<file path="src/rtl/mips_lsu_if.sv">
// Memory-side bus of the MIPS load/store unit: a req/ack handshake carrying a word
// address, byte enables and lane-replicated write data. The LSU is the master.
interface mips_lsu_if #(
    parameter int DATA_WIDTH = 32,
    parameter int ADDR_WIDTH = 32
) ();
    logic                  mem_req;
    logic                  mem_we;
    logic [ADDR_WIDTH-1:0] mem_addr;
    logic [3:0]            mem_be;
    logic [DATA_WIDTH-1:0] mem_wdata;
    logic [DATA_WIDTH-1:0] mem_rdata;
    logic                  mem_ack;

    modport master (
        output mem_req, mem_we, mem_addr, mem_be, mem_wdata,
        input  mem_rdata, mem_ack
    );

    modport slave (
        input  mem_req, mem_we, mem_addr, mem_be, mem_wdata,
        output mem_rdata, mem_ack
    );
endinterface

</file>
<file path="src/rtl/mips_lsu.sv">
// Multicycle byte/half/word load-store unit with req/ack memory handshake and
// alignment/timeout error reporting. Define LSU_TIMEOUT_EN to build the wait-state timeout.
module mips_lsu #(
    parameter int DATA_WIDTH = 32,
    parameter int ADDR_WIDTH = 32,
    parameter int MAX_WAIT   = 8
) (
    input  logic                  clk,
    input  logic                  reset,
    input  logic                  start,
    input  logic                  is_store,
    input  logic [1:0]            size,
    input  logic                  sign_ext,
    input  logic [DATA_WIDTH-1:0] base,
    input  logic [15:0]           offset,
    input  logic [DATA_WIDTH-1:0] wdata,
    mips_lsu_if.master            mem,
    output logic [DATA_WIDTH-1:0] rdata,
    output logic                  done,
    output logic                  busy,
    output logic                  err_align,
    output logic                  err_timeout,
    output logic [3:0]            count_state
);

    typedef enum logic [3:0] {
        S_IDLE   = 4'd0,
        S_ADDR   = 4'd1,
        S_ACCESS = 4'd2,
        S_DONE   = 4'd3,
        S_ERR    = 4'd4
    } state_e;

    state_e                state_q, state_d;
    logic                  is_store_q, is_store_d;
    logic [1:0]            size_q, size_d;
    logic                  sign_ext_q, sign_ext_d;
    logic [DATA_WIDTH-1:0] base_q, base_d;
    logic [15:0]           offset_q, offset_d;
    logic [DATA_WIDTH-1:0] wdata_q, wdata_d;
    logic [DATA_WIDTH-1:0] rdata_q, rdata_d;
    logic                  err_align_q, err_align_d;
    logic                  err_timeout_q, err_timeout_d;

    logic [ADDR_WIDTH-1:0] ea;
    logic [3:0]            lane_be;
    logic [DATA_WIDTH-1:0] lane_wdata;
    logic [DATA_WIDTH-1:0] load_val;
    logic [7:0]            ld_byte;
    logic [15:0]           ld_half;
    logic                  misaligned;
    logic                  in_access;
    logic                  wait_expired;

    // Effective address is recomputed from latched operands, so it is stable through ACCESS.
    assign ea = base_q[ADDR_WIDTH-1:0] + {{(ADDR_WIDTH-16){offset_q[15]}}, offset_q};

    always_comb begin
        lane_be    = 4'b1111;
        lane_wdata = wdata_q;
        misaligned = 1'b0;
        case (size_q)
            2'b00: begin
                lane_be    = 4'b0001 << ea[1:0];
                lane_wdata = {4{wdata_q[7:0]}};
            end
            2'b01: begin
                lane_be    = ea[1] ? 4'b1100 : 4'b0011;
                lane_wdata = {2{wdata_q[15:0]}};
                misaligned = ea[0];
            end
            default: begin
                misaligned = (ea[1:0] != 2'b00);
            end
        endcase
    end

    always_comb begin
        ld_byte  = mem.mem_rdata[7:0];
        case (ea[1:0])
            2'b00:   ld_byte = mem.mem_rdata[7:0];
            2'b01:   ld_byte = mem.mem_rdata[15:8];
            2'b10:   ld_byte = mem.mem_rdata[23:16];
            default: ld_byte = mem.mem_rdata[31:24];
        endcase
        ld_half  = ea[1] ? mem.mem_rdata[31:16] : mem.mem_rdata[15:0];
        load_val = mem.mem_rdata;
        case (size_q)
            2'b00:   load_val = {{(DATA_WIDTH-8){sign_ext_q & ld_byte[7]}}, ld_byte};
            2'b01:   load_val = {{(DATA_WIDTH-16){sign_ext_q & ld_half[15]}}, ld_half};
            default: load_val = mem.mem_rdata;
        endcase
    end

`ifdef LSU_TIMEOUT_EN
    localparam int WAIT_W = (MAX_WAIT > 1) ? $clog2(MAX_WAIT) : 1;

    logic [WAIT_W-1:0] wait_q, wait_d;

    // Counts ACCESS cycles already spent without ack; the last allowed cycle is MAX_WAIT-1.
    assign wait_expired = (wait_q == WAIT_W'(MAX_WAIT - 1));

    always_comb begin
        wait_d = wait_q;
        if (state_q == S_ADDR) begin
            wait_d = '0;
        end else if (state_q == S_ACCESS && !mem.mem_ack && !wait_expired) begin
            wait_d = wait_q + 1'b1;
        end
    end

    always_ff @(posedge clk) begin
        if (!reset) begin
            wait_q <= '0;
        end else begin
            wait_q <= wait_d;
        end
    end
`else
    logic unused_max_wait;

    assign wait_expired    = 1'b0;
    assign unused_max_wait = ^MAX_WAIT;
`endif

    always_comb begin
        state_d       = state_q;
        is_store_d    = is_store_q;
        size_d        = size_q;
        sign_ext_d    = sign_ext_q;
        base_d        = base_q;
        offset_d      = offset_q;
        wdata_d       = wdata_q;
        rdata_d       = rdata_q;
        err_align_d   = err_align_q;
        err_timeout_d = err_timeout_q;
        case (state_q)
            S_IDLE: begin
                if (start) begin
                    is_store_d    = is_store;
                    size_d        = size;
                    sign_ext_d    = sign_ext;
                    base_d        = base;
                    offset_d      = offset;
                    wdata_d       = wdata;
                    err_align_d   = 1'b0;
                    err_timeout_d = 1'b0;
                    state_d       = S_ADDR;
                end
            end
            S_ADDR: begin
                if (misaligned) begin
                    err_align_d = 1'b1;
                    state_d     = S_ERR;
                end else begin
                    state_d = S_ACCESS;
                end
            end
            S_ACCESS: begin
                // Ack wins over timeout so an ack on the final allowed cycle is a success.
                if (mem.mem_ack) begin
                    if (!is_store_q) begin
                        rdata_d = load_val;
                    end
                    state_d = S_DONE;
                end else if (wait_expired) begin
                    err_timeout_d = 1'b1;
                    state_d       = S_ERR;
                end
            end
            S_DONE:  state_d = S_IDLE;
            S_ERR:   state_d = S_IDLE;
            default: state_d = S_IDLE;
        endcase
    end

    always_ff @(posedge clk) begin
        if (!reset) begin
            state_q       <= S_IDLE;
            is_store_q    <= 1'b0;
            size_q        <= 2'b00;
            sign_ext_q    <= 1'b0;
            base_q        <= '0;
            offset_q      <= '0;
            wdata_q       <= '0;
            rdata_q       <= '0;
            err_align_q   <= 1'b0;
            err_timeout_q <= 1'b0;
        end else begin
            state_q       <= state_d;
            is_store_q    <= is_store_d;
            size_q        <= size_d;
            sign_ext_q    <= sign_ext_d;
            base_q        <= base_d;
            offset_q      <= offset_d;
            wdata_q       <= wdata_d;
            rdata_q       <= rdata_d;
            err_align_q   <= err_align_d;
            err_timeout_q <= err_timeout_d;
        end
    end

    // Bus outputs are forced to zero outside ACCESS so nothing leaks onto memory while idle.
    assign in_access     = (state_q == S_ACCESS);
    assign mem.mem_req   = in_access;
    assign mem.mem_we    = in_access & is_store_q;
    assign mem.mem_addr  = in_access ? {ea[ADDR_WIDTH-1:2], 2'b00} : '0;
    assign mem.mem_be    = in_access ? lane_be : 4'b0000;
    assign mem.mem_wdata = in_access ? lane_wdata : '0;

    assign rdata       = rdata_q;
    assign done        = (state_q == S_DONE) || (state_q == S_ERR);
    assign busy        = (state_q != S_IDLE);
    assign err_align   = err_align_q;
    assign err_timeout = err_timeout_q;
    assign count_state = state_q;

endmodule
</file>
<file path="src/flat_wrapper.sv">
// flat-port wrapper written by rule: the top's interface ports become plain ports
module mips_lsu_flat 
#(
    parameter int DATA_WIDTH = 32,
    parameter int ADDR_WIDTH = 32,
    parameter int MAX_WAIT   = 8
)
  (clk, reset, start, is_store, size, sign_ext, base, offset, wdata, rdata, done, busy, err_align, err_timeout, count_state, mem_mem_req, mem_mem_we, mem_mem_addr, mem_mem_be, mem_mem_wdata, mem_mem_rdata, mem_mem_ack);
  mips_lsu_if #(.DATA_WIDTH(DATA_WIDTH), .ADDR_WIDTH(ADDR_WIDTH)) mem_i ();
  input  logic clk;
  input  logic reset;
  input  logic start;
  input  logic is_store;
  input  logic [1:0] size;
  input  logic sign_ext;
  input  logic [DATA_WIDTH-1:0] base;
  input  logic [15:0] offset;
  input  logic [DATA_WIDTH-1:0] wdata;
  output logic [DATA_WIDTH-1:0] rdata;
  output logic done;
  output logic busy;
  output logic err_align;
  output logic err_timeout;
  output logic [3:0] count_state;
  output wire logic [$bits(mem_i.mem_req)-1:0] mem_mem_req;
  output wire logic [$bits(mem_i.mem_we)-1:0] mem_mem_we;
  output wire logic [$bits(mem_i.mem_addr)-1:0] mem_mem_addr;
  output wire logic [$bits(mem_i.mem_be)-1:0] mem_mem_be;
  output wire logic [$bits(mem_i.mem_wdata)-1:0] mem_mem_wdata;
  input wire logic [$bits(mem_i.mem_rdata)-1:0] mem_mem_rdata;
  input wire logic [$bits(mem_i.mem_ack)-1:0] mem_mem_ack;
  assign mem_mem_req = mem_i.mem_req;
  assign mem_mem_we = mem_i.mem_we;
  assign mem_mem_addr = mem_i.mem_addr;
  assign mem_mem_be = mem_i.mem_be;
  assign mem_mem_wdata = mem_i.mem_wdata;
  assign mem_i.mem_rdata = mem_mem_rdata;
  assign mem_i.mem_ack = mem_mem_ack;
  mips_lsu #(.DATA_WIDTH(DATA_WIDTH), .ADDR_WIDTH(ADDR_WIDTH), .MAX_WAIT(MAX_WAIT)) u_core (.clk(clk), .reset(reset), .start(start), .is_store(is_store), .size(size), .sign_ext(sign_ext), .base(base), .offset(offset), .wdata(wdata), .mem(mem_i), .rdata(rdata), .done(done), .busy(busy), .err_align(err_align), .err_timeout(err_timeout), .count_state(count_state));
endmodule
</file>
<file path="config.mk">
export PLATFORM = asap7
export DESIGN_NAME = mips_lsu_flat
export DESIGN_NICKNAME = d
export VERILOG_FILES = /design/src/rtl/mips_lsu_if.sv /design/src/rtl/mips_lsu.sv /design/src/flat_wrapper.sv
export SDC_FILE = /design/constraint.sdc
export NUM_CORES = 1
export LEC_CHECK = 0
export ABC_AREA = 1
export BUFFER_PORTS_ARGS = -buffer_cell BUFx2_ASAP7_75t_R
export CAP_MARGIN = 20
export CORE_ASPECT_RATIO = 0.9
export CORE_UTILIZATION = 45
export CORNER = BC
export DETAILED_ROUTE_END_ITERATION = 6
export PLACE_DENSITY = 0.71
export SLEW_MARGIN = 25
export SYNTH_ARGS = -nofsm -noshare
export SYNTH_HDL_FRONTEND = slang
export SYNTH_SLANG_ARGS = --single-unit
</file>
<file path="constraint.sdc">
# times in ps, capacitances in fF
create_clock -name clk -period 373 [get_ports clk]
set_clock_uncertainty 5 [all_clocks]
set_input_delay 18.65 -clock clk [delete_from_list [all_inputs] [get_ports clk]]
set_output_delay 18.65 -clock clk [all_outputs]
set_load 2 [all_outputs]
</file>
-- Yosys cells after proc, flatten, opt, wreduce, memory -nomap -nowiden
Index checks and enable logic that the tools add are counted.
- output and inout port bits: 110
- input port bits: 120
- bits in registers: 121
- word-level logic and storage cells: 53
- reductions and logical operators: 11
- mux-type cells: 17
- add/sub/neg operators: 1
- shift-type cells: 1
- eq/ne operators: 10
- bitwise operators: 4
- operators by type and width (operator ; number):
    32-bit case mux with 2 select lines ; 2
    32-bit two-way mux ; 2
    32-bit adder ; 1
    8-bit case mux with 3 select lines ; 1
    16-bit two-way mux ; 1
    4-bit two-way mux ; 4
    4-bit case mux with 3 select lines ; 1
    4-bit by 2-bit equality test with 1-bit output, second input constant ; 2
    4-bit case mux with 2 select lines ; 1
    3-bit AND reduction ; 2
    2-bit by 1-bit equality test with 1-bit output, second input constant ; 2
    4-bit by 1-bit equality test with 1-bit output, second input constant ; 1
    4-bit by 3-bit equality test with 1-bit output, second input constant ; 1
    2-bit zero test ; 2
    4-bit zero test ; 1
    2-bit inequality test, second input constant ; 2
    1-bit case mux with 2 select lines ; 2
    2-bit AND reduction ; 2
    2-bit nonzero test ; 2
    4-bit nonzero test ; 1
    1-bit by 2-bit left shift with 4-bit output, first input constant ; 1
    1-bit AND ; 3
    3-bit two-way mux ; 1
    2-bit equality test, second input constant ; 1
    4 further kinds ; 5

-- Logic depth before layout (Yosys ltp)
Gate-level depths: netlist of the first run.
- word-level depth: 5
- gate-level depth with buffers: 13
- gate-level depth less buffers: 11

-- Worst setup path after synthesis of the first run
OpenSTA, ideal clock, no wires.
- path kind: register -> register
- from: reg u_core.base_q[0]
- to: reg u_core.rdata_q[20] (netlist: u_core.rdata[20])
- period minus slack after synthesis: 299.6 ps
- required time: 356.9 ps
- cell stages (with the launch flop): 11
- slack: 73.4 ps
- data arrival time: 283.5 ps
- buffers on the path: 1
- setup time: 11.1 ps
- cell sequence: DFFHQNx1 > NOR2x1 > FAx1 > INVx1 > NOR2x1 > AOI22x1 > AOI21x1 > AO21x1 > NAND2x2 > BUFx6f > AOI21x1
- word-level cells in the longest chain between the ends: 5
- elaborated cells on any way between the ends: 9
- ends and longest elaborated chain (what ; line ; RTL):
    start: declaration ; mips_lsu.sv:38 ; logic [DATA_WIDTH-1:0] base_q, base_d;
    start signal: assignment ; mips_lsu.sv:194 ; base_q <= base_d;
    32-bit adder * ; mips_lsu.sv:56 ; assign ea = base_q[ADDR_WIDTH-1:0] + {{(ADDR_WIDTH-16){offset_q[15]}}, offset_q};
    2-bit equality test, or another cell as far along ; mips_lsu.sv:80 ; case (ea[1:0])
    8-bit case mux with 3 select lines ; mips_lsu.sv:80 ;
    1-bit AND ; mips_lsu.sv:89 ; 2'b00: load_val = {{(DATA_WIDTH-8){sign_ext_q & ld_byte[7]}}, ld_byte};
    32-bit case mux with 2 select lines * ; mips_lsu.sv:88 ; case (size_q)
    end signal: assignment ; mips_lsu.sv:197 ; rdata_q <= rdata_d;
    end: declaration ; mips_lsu.sv:41 ; logic [DATA_WIDTH-1:0] rdata_q, rdata_d;
Mark *: on every way between the ends. The rest lies on a longest branch, timed or not.
A chain may end at the register's enable or synchronous reset.

-- Final worst setup path of the first run
- from: reg u_core.offset_q[15]
- to: out mem_mem_addr[25]
- word-level cells in the longest chain between the ends: 2
- ends and longest elaborated chain (what ; line ; RTL):
    start: declaration ; mips_lsu.sv:39 ; logic [15:0] offset_q, offset_d;
    start signal: assignment ; mips_lsu.sv:195 ; offset_q <= offset_d;
    32-bit adder ; mips_lsu.sv:56 ;
    32-bit two-way mux ; mips_lsu.sv:207 ; assign mem.mem_addr = in_access ? {ea[ADDR_WIDTH-1:2], 2'b00} : '0;
    end: declaration ; flat_wrapper.sv:27 ; output wire logic [$bits(mem_i.mem_addr)-1:0] mem_mem_addr;
No other way between the ends.

==> impl_summary.txt, run 1 <==
----------------------------------------------------
[Final layout]
  Most common cell after layout, fill and taps aside ... BUFx2_ASAP7_75t_R
  Top library cells by usage in the layout, fill and taps aside ... 575 x BUFx2_ASAP7_75t_R, 171 x NAND2x1_ASAP7_75t_R, 150 x INVx1_ASAP7_75t_R, 120 x DFFHQNx1_ASAP7_75t_R, 105 x AOI21x1_ASAP7_75t_R
  Layout overhead on the synthesized area ... 35.1%
  Utilization after layout ... roughly 62%
  Fraction of layout cells with a size suffix above 1 ... approximately half
  Non-Filler Cell Area, Final ... 180 um^2
  Nets@finish ... 1788
  Antenna diodes ... 0

[Timing]
  Number of hold-slack violations in the final timing report ... 0
  Final worst-path cycle share ... 94.3%
  Final setup margin ... between 20 and 25 ps
  Fmax ... 2840 MHz
  Count of final setup violators ... 0
  Unrepaired setup endpoints after global routing ... false
  Final number of max-transition violations ... 0
  Headroom to the max-slew limit ... between 40 and 50%
  Fin Setup TNS ... 0 ps
  Time the final worst path needs with I/O delays and setup ... 352 ps
  Slew of the pin with the lowest slew margin ... approximately 190 ps

[Pwr]
  Leak ... approximately 120 nW
  P per Cell Area ... 13400 nW/um^2
  Maximum resistive drop on vdd ... about 3.8 mV
  Power after layout ... 0.00243 W

[Setup path]
  Standard cell with the maximum stage delay on the critical path ... DFFHQNx1_ASAP7_75t_R
  WP data arrival ... 328 ps
  Worst Setup Start Kind ... flop
  WP data required ... 349 ps
  Critical Path End Type ... output port
  Crit path max fanout ... 24
  CP Class ... flop to output port
  Crit-path cells ... BUFx3, XNOR2x2, NOR2x2, AND2x2, INVx1, NOR2x1, NAND2x1, INVx1, NAND2x1, NAND3x1, AOI21x1, BUFx2
  Highest cell delay on the worst timing path ... around 41 ps

[CTS]
  Insertion delay to the later sink of the worst-skew pair ... 63 ps
  Number of levels in the clock H-tree ... 4
  Cell at the root of the clock tree ... BUFx4_ASAP7_75t_R
  Clock Sinks ... 120
  Clock transition time at the flip-flop clock pins of the worst setup and hold paths ... 12 ps
  Number of CTS-inserted buffers ... 17
  Max Root-Sink Buffers ... 2
  Clock tree from TritonCTS ... done

[Floorplan]
  Row cnt ... 60
  Horizontal die dimension ... 20.2 um
  Initial core utilization ... 45.6%
  Die Y-Extent ... 18.3 um
  Die Footprint ... around 370 um^2
  Floorplan Core Area ... 293 um^2
  Top-level port count ... 230

[GRT]
  Global-route wire length before repair ... around 5.5 mm
  Congestion Overflow GR ... 0
  M3 Use GR ... 22.7%
  Most heavily used metal layer in global routing ... M2
  Vias in the first global route ... roughly 11000
  Overall routing resource usage ... 11.4%
  Routing usage on M4 ... between 4 and 5%
  Largest net degree at the start of global routing ... 95
  M2 routing resource usage after global routing ... 24.6%

[Detailed routing]
  DRC violations left ... 0
  First-pass detailed-route iteration total ... 4
  Number of antenna-violating nets in the routed design ... 0
  Overall via count from detail_route ... roughly 12000
  Detailed-route vias per instance ... just under 7
  Initial detailed-routing violation count ... 168
  Avg WL per Cell ... just under 2 um
  Total wire length ... 3.57 mm

[Yosys]
  Number of synthesis warnings ... 1
  Library cell occupying the most area in the post-synthesis netlist ... DFFHQNx1_ASAP7_75t_R
  Synthesized area per cell ... between 0.1 and 0.15 um^2
  Post-synthesis cell count ... 1140
  Netlist area before placement ... about 130 um^2
  Proportion of synthesized flip-flops having asynchronous set or reset ... 0%
  Number of synthesized register bits ... 120
  Share of the synthesized area in the top cell type ... between 20% and 30%
  Seq/Total Area, Yosys ... 26.2%
  Leading cell types by total area after synthesis ... DFFHQNx1_ASAP7_75t_R 26%, NAND2x1_ASAP7_75t_R 11%, AOI21x1_ASAP7_75t_R 9.2%, OA211x2_ASAP7_75t_R 8.1%, OAI21x1_ASAP7_75t_R 5.8%
  Yosys cell types ... 34
  Most instantiated flip-flop cell in the synthesis netlist ... DFFHQNx1_ASAP7_75t_R

[Placed design]
  Final HPWL DP ... 2.54 mm
  Worst slack, placed ... slightly above 40 ps
  Number of input and output port buffers inserted ... between 200 and 250
  Placed Instance Area ... 148 um^2
  Routability congestion estimate ... 0.577

[Job]
  Number of max-capacitance violations reported ... 0

[Min path]
  Type of the worst min-delay path ... primary input to flop

[Run status]
  Status ... completed

----------------------------------------------------
## power breakdown
| part | internal, W | total [W] | switching (W) |
|---|---|---|---|
| Clock | 0.000421 | 0.000666 | 0.000245 |
| Sequential | 0.000603 | 0.000694 | 0.0000904 |
| Combinational | 0.000503 | 0.00107 | 0.000563 |
## state kept, by name (all words and copies together), names as in the netlist
| register | cells |
|---|---|
| u_core.count_state | 3 |
| u_core.is_store_q | 1 |
| u_core.base_q | 32 |
| u_core.sign_ext_q | 1 |
| u_core.err_align | 1 |
| u_core.rdata | 32 |
| u_core.size_q | 2 |
| u_core.offset_q | 16 |
| u_core.wdata_q | 32 |
## cell families after synthesis
family,synth area share (%)
adders and majority gates,0.153
and+or+nand+nor,23.4
AOI/OAI and AO/OA,34.6
other,0.0328
DFF,26.2
buffers and inverters,10.0
xor gates and xnor gates,5.67
## synthesized netlist by cell type, types with 3 or more instances
cell,number
AO22x1_ASAP7_75t_R,9
INVx1_ASAP7_75t_R,150
AOI221x1_ASAP7_75t_R,17
AND2x4_ASAP7_75t_R,3
NOR2x1_ASAP7_75t_R,76
OA211x2_ASAP7_75t_R,93
NOR2x2_ASAP7_75t_R,11
AO21x1_ASAP7_75t_R,43
OAI21x1_ASAP7_75t_R,66
AOI22x1_ASAP7_75t_R,4
AND3x1_ASAP7_75t_R,28
OA21x2_ASAP7_75t_R,58
BUFx2_ASAP7_75t_R,71
NAND2x2_ASAP7_75t_R,7
DFFHQNx1_ASAP7_75t_R,120
NAND3x1_ASAP7_75t_R,9
XNOR2x2_ASAP7_75t_R,24
AOI21x1_ASAP7_75t_R,105
XOR2x2_ASAP7_75t_R,21
BUFx3_ASAP7_75t_R,5
INVx2_ASAP7_75t_R,8
AND2x2_ASAP7_75t_R,26
BUFx6f_ASAP7_75t_R,3
NAND2x1_ASAP7_75t_R,172
## final timing paths
kind	from	to	slack, ps	depth (start not counted)
worst min register to register	u_core.rdata[15]	u_core.rdata[15]	38	1
worst max register to register	u_core.count_state[1]	u_core.rdata[11]	39	8
worst min-delay path	mem_mem_rdata[15]	u_core.rdata[15]	2	5
worst max-delay path	u_core.offset_q[15]	mem_mem_addr[25]	21	12
## final cells by class
| type | count | area [um^2] |
|---|---|---|
| Clock inverter | 8 | 1.21 |
| Sequential cell | 120 | 35.0 |
| Tie cell | 4 | 0.175 |
| Fill cell | 1556 | 113 |
| Inverter | 159 | 7.10 |
| Timing Repair Buffer | 585 | 42.9 |
| Clock buffer | 24 | 5.34 |
| Multi-Input combinational cell | 780 | 85.2 |
| Tap cell | 120 | 3.50 |
## layer usage
layer  routed length [um]  up-vias
M4                    427      190
M6                      0        0
M3                   1740      814
M2                   1230     6361
M5                    175        0
M1                      -     4820
M7                      0        -
## critical path: cells and delay by family, from the launching register on
kind / cells / cell delay [ps]
flops: 1 / 41
buf+inv: 4 / 75
xor+xnor: 1 / 39
compound gates: 1 / 11
simple gates: 6 / 87
## metrics by stage
stage                     hold slack, ps  std cells
after global routing               0.209       1800
final                               2.46       1800
after CTS                          -29.3       1744
after detailed placement            34.2       1418
after global placement              33.5       1418
after floorplan                     19.0       1143
## what timing repair did
action                                  in CTS  in global routing
setup buffers                                1                  0
endpoints found under the setup margin       2                  0
hold buffers                               293                 56
endpoints found under the hold margin      117                 23
resized for setup                            0                  0
No activity file was read; power rests on OpenSTA's default activity.
==> run 2: changes to the inputs <==
--- a/config.mk
+++ b/config.mk
@@ -11,6 +11,7 @@
 export CORE_ASPECT_RATIO = 0.9
 export CORE_UTILIZATION = 45
 export CORNER = BC
+export CTS_BUF_LIST = BUFx8_ASAP7_75t_R
 export DETAILED_ROUTE_END_ITERATION = 6
 export PLACE_DENSITY = 0.71
 export SLEW_MARGIN = 25
==> impl_summary.txt, run 2 (synthesis gave the netlist of run 1 again) <==
----------------------------------------------------
[Run status]
  Status ... completed

[CTS]
  Clock tree from TritonCTS ... done
  Count of instances resized after the clock tree is built ... 0
  Max Root-Sink Buffers ... 2
  Cell at the root of the clock tree ... BUFx8_ASAP7_75t_R
  Clock transition time at the flip-flop clock pins of the worst setup and hold paths ... 12 ps
  Number of CTS-inserted buffers ... 17
  Insertion delay to the later sink of the worst-skew pair ... roughly 48 ps
  Number of levels in the clock H-tree ... 4
  Clock Sinks ... 120

[Timing]
  Final worst-path cycle share ... 90.3%
  Fin Setup TNS ... 0 ps
  Fmax ... 2970 MHz
  Number of hold-slack violations in the final timing report ... 0
  Unrepaired setup endpoints after global routing ... false
  Headroom to the max-slew limit ... 45.6%
  Slew of the pin with the lowest slew margin ... 174 ps
  Count of final setup violators ... 0
  Time the final worst path needs with I/O delays and setup ... ~340 ps
  Final number of max-transition violations ... 0

[Final layout]
  Nets@finish ... 1669
  Fraction of layout cells with a size suffix above 1 ... 48.1%
  Count of filler cells inserted in the layout ... approximately 1600
  Top library cells by usage in the layout, fill and taps aside ... 455 x BUFx2_ASAP7_75t_R, 171 x NAND2x1_ASAP7_75t_R, 151 x INVx1_ASAP7_75t_R, 120 x DFFHQNx1_ASAP7_75t_R, 105 x AOI21x1_ASAP7_75t_R
  Most common cell after layout, fill and taps aside ... BUFx2_ASAP7_75t_R
  Utilization after layout ... 58.0%
  Antenna diodes ... 0
  Layout overhead on the synthesized area ... 27.3%
  Non-Filler Cell Area, Final ... ~170 um^2

[Setup path]
  Highest cell delay on the worst timing path ... 41 ps
  Crit path max fanout ... 24
  CP Class ... flop to output port
  Standard cell with the maximum stage delay on the critical path ... DFFHQNx1_ASAP7_75t_R
  WP data required ... 349 ps
  Critical Path End Type ... output port
  Worst Setup Start Kind ... flop
  WP data arrival ... about 310 ps
  Crit-path cells ... BUFx3, XNOR2x2, NOR2x2, AND2x2, INVx1, NOR2x1, NAND2x1, INVx1, NAND2x1, NAND3x1, AOI21x1, BUFx2

[Placed design]
  Number of input and output port buffers inserted ... 225
  Final HPWL DP ... 2.54 mm
  Routability congestion estimate ... roughly 0.58
  Placed Instance Area ... 148 um^2

[Min path]
  Type of the worst min-delay path ... primary input to flop

[Floorplan]
  Horizontal die dimension ... 20.2 um
  Die Y-Extent ... 18.3 um
  Initial core utilization ... a little under half
  Row cnt ... 60
  Die Footprint ... 370 um^2
  Top-level port count ... 230
  Floorplan Core Area ... 293 um^2

[Detailed routing]
  Detailed-route vias per instance ... 6.83
  Number of antenna-violating nets in the routed design ... 0
  Avg WL per Cell ... just over 2 um
  DRC violations left ... 0
  Total wire length ... 3.39 mm
  Initial detailed-routing violation count ... 171
  First-pass detailed-route iteration total ... 5
  Routed M3 length ... 1.63 mm
  Overall via count from detail_route ... 11489
  Length of routed M4 wiring ... ~370 um
  Detailed-routing wirelength on M2 ... 1.23 mm

[GRT]
  Largest net degree at the start of global routing ... 95
  Congestion Overflow GR ... 0
  Overall routing resource usage ... 11.2%
  Vias in the first global route ... 11005
  Global-route wire length before repair ... 5.41 mm

[Pwr]
  Maximum resistive drop on vdd ... 3.57 mV
  Leak ... 107 nW
  P per Cell Area ... 12700 nW/um^2

[Job]
  Number of max-capacitance violations reported ... 0

----------------------------------------------------
[run 2: changes by cell type in the layout (fill, tap and decap cells not counted)]
| cell | before | now |
|---|---|---|
| BUFx10_ASAP7_75t_R | 16 | 0 |
| BUFx12_ASAP7_75t_R | 2 | 0 |
| BUFx2_ASAP7_75t_R | 575 | 455 |
| BUFx24_ASAP7_75t_R | 3 | 0 |
| BUFx4_ASAP7_75t_R | 1 | 0 |
| BUFx4f_ASAP7_75t_R | 1 | 0 |
| BUFx8_ASAP7_75t_R | 0 | 18 |
| INVx1_ASAP7_75t_R | 150 | 151 |
| INVx2_ASAP7_75t_R | 8 | 10 |
| INVx4_ASAP7_75t_R | 0 | 3 |
[run 2: path summary, 6_finish.rpt]
check,start,endpoint,slack (ps),cells after the start
setup / recovery,u_core.offset_q[15],mem_mem_addr[25],36,12
setup reg to reg,u_core.count_state[1],u_core.rdata[11],45,8
hold reg to reg,u_core.rdata[15],u_core.rdata[15],38,1
hold / removal,mem_mem_rdata[24],u_core.rdata[8],3,4
[run 2: layout make-up]
cell class | instances | area, um^2 | share of cell area, %
multi-input cells | 780 | 85.2 | 50.1
flip-flops and latches | 120 | 35.0 | 20.6
repair buffers | 466 | 34.2 | 20.2
inverters | 159 | 7.10 | 4.18
well taps | 120 | 3.50 | 2.06
clock buffers | 18 | 3.15 | 1.85
clock inverters | 14 | 1.63 | 0.961
tie cells | 4 | 0.175 | 0.103
[run 2: per-stage QoR]
stage | hold slack, ps | setup WS, ps | cells | total power, W
floorplan | 19.0 | 73.4 | 1143 | 0.00151
global placement | 33.5 | 45.4 | 1418 | 0.00163
detailed placement | 34.2 | 41.0 | 1418 | 0.00164
CTS | 0.332 | 35.0 | 1681 | 0.00216
global route | 1.66 | 19.4 | 1681 | 0.00222
finish | 3.26 | 36.3 | 1681 | 0.00216
[run 2: layer usage]
metal	up-vias	part of all wire (%)	global-route usage, %
M7	-	0	0
M6	0	0	0
M5	0	4.6	3.57
M4	166	11	4.62
M3	710	48	22.1
M2	6031	36	24.6
M1	4582	-	-
[run 2: critical path: cells and delay by family (launching register included)]
family	cells	cell delay (ps)
simple gates	6	87
buf+inv	4	75
flops	1	41
xor+xnor	1	39
compound gates	1	11
[run 2: power by group]
group / leakage (nW) / internal, W / total, W / switching, W
combinational: 83.7 / 0.000449 / 0.000992 / 0.000544
clock: 3.63 / 0.000240 / 0.000473 / 0.000233
sequential: 19.4 / 0.000603 / 0.000693 / 0.0000900
total: 107 / 0.00129 / 0.00216 / 0.000866
[run 2: repair_timing]
item                                    in CTS  in global routing
hold buffers                               230                  0
endpoints found under the setup margin       2                  0
endpoints found under the hold margin      117                  0
setup buffers                                1                  0
==> run 3: changes to the inputs <==
--- a/config.mk
+++ b/config.mk
@@ -5,7 +5,6 @@
 export SDC_FILE = /design/constraint.sdc
 export NUM_CORES = 1
 export LEC_CHECK = 0
-export ABC_AREA = 1
 export BUFFER_PORTS_ARGS = -buffer_cell BUFx2_ASAP7_75t_R
 export CAP_MARGIN = 20
 export CORE_ASPECT_RATIO = 0.9
@@ -13,7 +12,7 @@
 export CORNER = BC
 export CTS_BUF_LIST = BUFx8_ASAP7_75t_R
 export DETAILED_ROUTE_END_ITERATION = 6
-export PLACE_DENSITY = 0.71
+export PLACE_DENSITY = 0.72
 export SLEW_MARGIN = 25
 export SYNTH_ARGS = -nofsm -noshare
 export SYNTH_HDL_FRONTEND = slang
==> impl_summary.txt, run 3 <==
----------------------------------------------------
[Timing]
  Time the final worst path needs with I/O delays and setup ... between 300 and 400 ps
  Final number of max-transition violations ... 0
  Headroom to the max-slew limit ... 52.9%
  Count of final setup violators ... 0
  Fmax ... 2750 MHz
  Number of hold-slack violations in the final timing report ... 0
  Fin Setup TNS ... 0 ps
  Slew of the pin with the lowest slew margin ... 151 ps
  Final worst-path cycle share ... between 90% and 100%

[Pwr]
  Maximum resistive drop on vdd ... 3.49 mV
  Leak ... ~100 nW
  P per Cell Area ... 13000 nW/um^2

[Final layout]
  Antenna diodes ... 0
  Register Area ... approximately 35 um^2
  Area taken by multi-input logic gates ... 77.8 um^2
  Layout overhead on the synthesized area ... 28.0%
  Nets@finish ... 1477
  Most common cell after layout, fill and taps aside ... BUFx2_ASAP7_75t_R
  Top library cells by usage in the layout, fill and taps aside ... 432 x BUFx2_ASAP7_75t_R, 141 x NAND2x1_ASAP7_75t_R, 135 x OA211x2_ASAP7_75t_R, 117 x DFFHQNx1_ASAP7_75t_R, 68 x INVx1_ASAP7_75t_R
  Non-Filler Cell Area, Final ... 157 um^2
  Count of filler cells inserted in the layout ... roughly 1300
  Fraction of layout cells with a size suffix above 1 ... 58.9%

[Run status]
  Status ... completed

[Detailed routing]
  Avg WL per Cell ... 2.26 um
  Total wire length ... 3.35 mm
  Detailed-route vias per instance ... about 7.5
  Initial detailed-routing violation count ... approximately 270
  First-pass detailed-route iteration total ... 4
  Number of antenna-violating nets in the routed design ... 0
  DRC violations left ... 0
  Overall via count from detail_route ... approximately 11000

[Yosys]
  Leading cell types by total area after synthesis ... DFFHQNx1_ASAP7_75t_R 29%, OA211x2_ASAP7_75t_R 13%, NAND2x1_ASAP7_75t_R 10%, BUFx2_ASAP7_75t_R 5.1%, AND2x2_ASAP7_75t_R 4.3%
  Post-synth top cells ... 142 x NAND2x1_ASAP7_75t_R, 135 x OA211x2_ASAP7_75t_R, 120 x DFFHQNx1_ASAP7_75t_R, 86 x BUFx2_ASAP7_75t_R, 67 x INVx1_ASAP7_75t_R
  Library cell with the highest instance count after synthesis ... NAND2x1_ASAP7_75t_R
  Synthesized area per cell ... between 0.1 and 0.15 um^2
  Proportion of synthesized flip-flops having asynchronous set or reset ... 0%
  Most instantiated flip-flop cell in the synthesis netlist ... DFFHQNx1_ASAP7_75t_R
  Number of synthesized register bits ... 120
  Number of synthesis warnings ... 1
  Post-synthesis cell count ... 975
  Seq/Total Area, Yosys ... about 29%
  Library cell occupying the most area in the post-synthesis netlist ... DFFHQNx1_ASAP7_75t_R
  Netlist area before placement ... 123 um^2
  Share of the synthesized area in the top cell type ... between 20 and 30%
  Yosys cell types ... 40

[Floorplan]
  Top-level port count ... 230
  Initial core utilization ... approximately 46%
  Die Y-Extent ... around 18 um
  Floorplan Core Area ... 267 um^2
  Horizontal die dimension ... 19.4 um
  Row cnt ... 57
  Die Footprint ... roughly 340 um^2

[Setup path]
  Launch point of the worst path ... u_core.offset_q[0]
  Crit path capture ... mem_mem_addr[30]
  Standard cell with the maximum stage delay on the critical path ... DFFHQNx2_ASAP7_75t_R
  WP data arrival ... 340 ps
  Number of buffers and inverters on the critical path ... 1
  Highest cell delay on the worst timing path ... between 40 and 50 ps
  Crit path max fanout ... 5
  Critical register-to-register path startpoint ... u_core.offset_q[1]
  Critical Path End Type ... output port
  CP Class ... flop to output port
  Capture point of the worst reg-to-reg path ... u_core.rdata[29]
  Number of gates on the worst path with buffers counted ... 10
  FF-to-FF setup slack ... 43 ps
  WP data required ... 349 ps
  Path depth of the worst reg2reg path ... 8
  Most repeated library cell on the critical path ... OA211x2_ASAP7_75t_R
  Worst path top cell family by delay ... simple AND/OR/NAND/NOR gates
  Worst Setup Start Kind ... flop
  Crit-path cells ... NOR2x1, FAx1, OA211x2, OR5x1, AO21x1, OA211x2, OR4x1, AND4x1, OR2x2, BUFx2

[Placed design]
  Placed Instance Area ... 137 um^2
  Final HPWL DP ... 2.37 mm
  Number of input and output port buffers inserted ... 225
  Routability congestion estimate ... 0.572

[GRT]
  Congestion Overflow GR ... 0
  Vias in the first global route ... slightly above 10000
  Overall routing resource usage ... 11.6%
  Global-route wire length before repair ... 5.08 mm
  Largest net degree at the start of global routing ... 55

[CTS]
  Clock Sinks ... 120
  Clock tree from TritonCTS ... done
  Number of levels in the clock H-tree ... 4
  Cell at the root of the clock tree ... BUFx8_ASAP7_75t_R
  Clock transition time at the flip-flop clock pins of the worst setup and hold paths ... 16 ps
  Number of CTS-inserted buffers ... 17
  Max Root-Sink Buffers ... 2
  Insertion delay to the later sink of the worst-skew pair ... approximately 51 ps

[Job]
  Number of max-capacitance violations reported ... 0

[Min path]
  Type of the worst min-delay path ... primary input to flop
  Number of stages on the worst hold path ... 4

----------------------------------------------------
run 3: cell count changes after synthesis, sizes merged, moves of 21 or more:
cell,delta
AOI21,-98
INV,-92
NOR2,-71
OAI21,-56
OA211,+42
NAND2,-37
AND2,+32
OA21,-31
OR3,+25
AND4,+21
OR2,+21
run 3: how the worst min path moves through the flow:
stage          slack [ps]               from                 to
2_1_floorplan          20  mem_mem_rdata[20]   u_core.rdata[20]
3_3_place_gp           34  mem_mem_rdata[17]   u_core.rdata[17]
5_1_grt               0.8           base[17]  u_core.base_q[17]
4_1_cts               0.3  mem_mem_rdata[31]   u_core.rdata[31]
3_5_place_dp           35  mem_mem_rdata[16]   u_core.rdata[16]
6_report                3           base[17]  u_core.base_q[17]
run 3: final cells by class:
class | instances | area share [%]
Tie cell | 4 | 0.112
Clock inverter | 14 | 0.790
Inverter | 67 | 1.87
Sequential cell | 120 | 22.3
Tap cell | 114 | 2.12
Clock buffer | 18 | 2.01
Timing Repair Buffer | 451 | 21.2
Multi-Input combinational cell | 695 | 49.6
run 3: logic make-up (layout without fill, tap and decap cells):
logic type	Yosys count	count (layout)	synth area share, %
AND/OR/NAND/NOR	320	320	23.7
XOR/XNOR	62	62	8.20
other	1	4	0.0357
AO/OA/AOI/OAI	307	307	30.9
adder cells (fa/ha/maj)	6	6	0.702
buffers and inverters	159	550	8.01
flip-flops	120	120	28.5
run 3: per-layer routing:
| metal | vias to the layer above | routed length (um) | global-route usage [%] |
|---|---|---|---|
| M7 | - | 0 | 0 |
| M6 | 0 | 0 | 0 |
| M5 | 2 | 143 | 3.14 |
| M4 | 154 | 429 | 4.41 |
| M3 | 851 | 1530 | 22.0 |
| M2 | 5896 | 1250 | 26.9 |
| M1 | 4213 | - | - |
run 3: stage by stage:
stage | setup WS [ps] | cells | hold slack (ps) | power, W | util [%]
final | 9.13 | 1483 | 2.86 | 0.00204 | 58.8
after global routing | -1.34 | 1483 | 0.838 | 0.00210 | 58.8
after CTS | 2.16 | 1474 | 0.336 | 0.00203 | 58.5
after detailed placement | 43.5 | 1237 | 34.9 | 0.00152 | 51.3
after global placement | 49.8 | 1237 | 34.3 | 0.00152 | 51.3
after floorplan | 84.8 | 978 | 19.8 | 0.00140 | -
run 3: worst min-delay path: stages:
cell	delay [ps]
BUFx2_ASAP7_75t_R	10
BUFx2_ASAP7_75t_R	12
BUFx2_ASAP7_75t_R	12
OA211x2_ASAP7_75t_R	21
run 3: what timing repair did:
action,in CTS,in global routing
hold buffers,205,2
hold endpoints to repair,106,3
resized for setup,0,3
setup endpoints to repair,0,2
setup buffers,0,7
run 3: where the power goes:
part	internal [W]	leakage [nW]	total [W]	switching [W]
sequential	0.000590	19.6	0.000691	0.000101
combinational	0.000461	79.3	0.000881	0.000420
clock	0.000242	3.67	0.000472	0.000230
total	0.00129	103	0.00204	0.000751
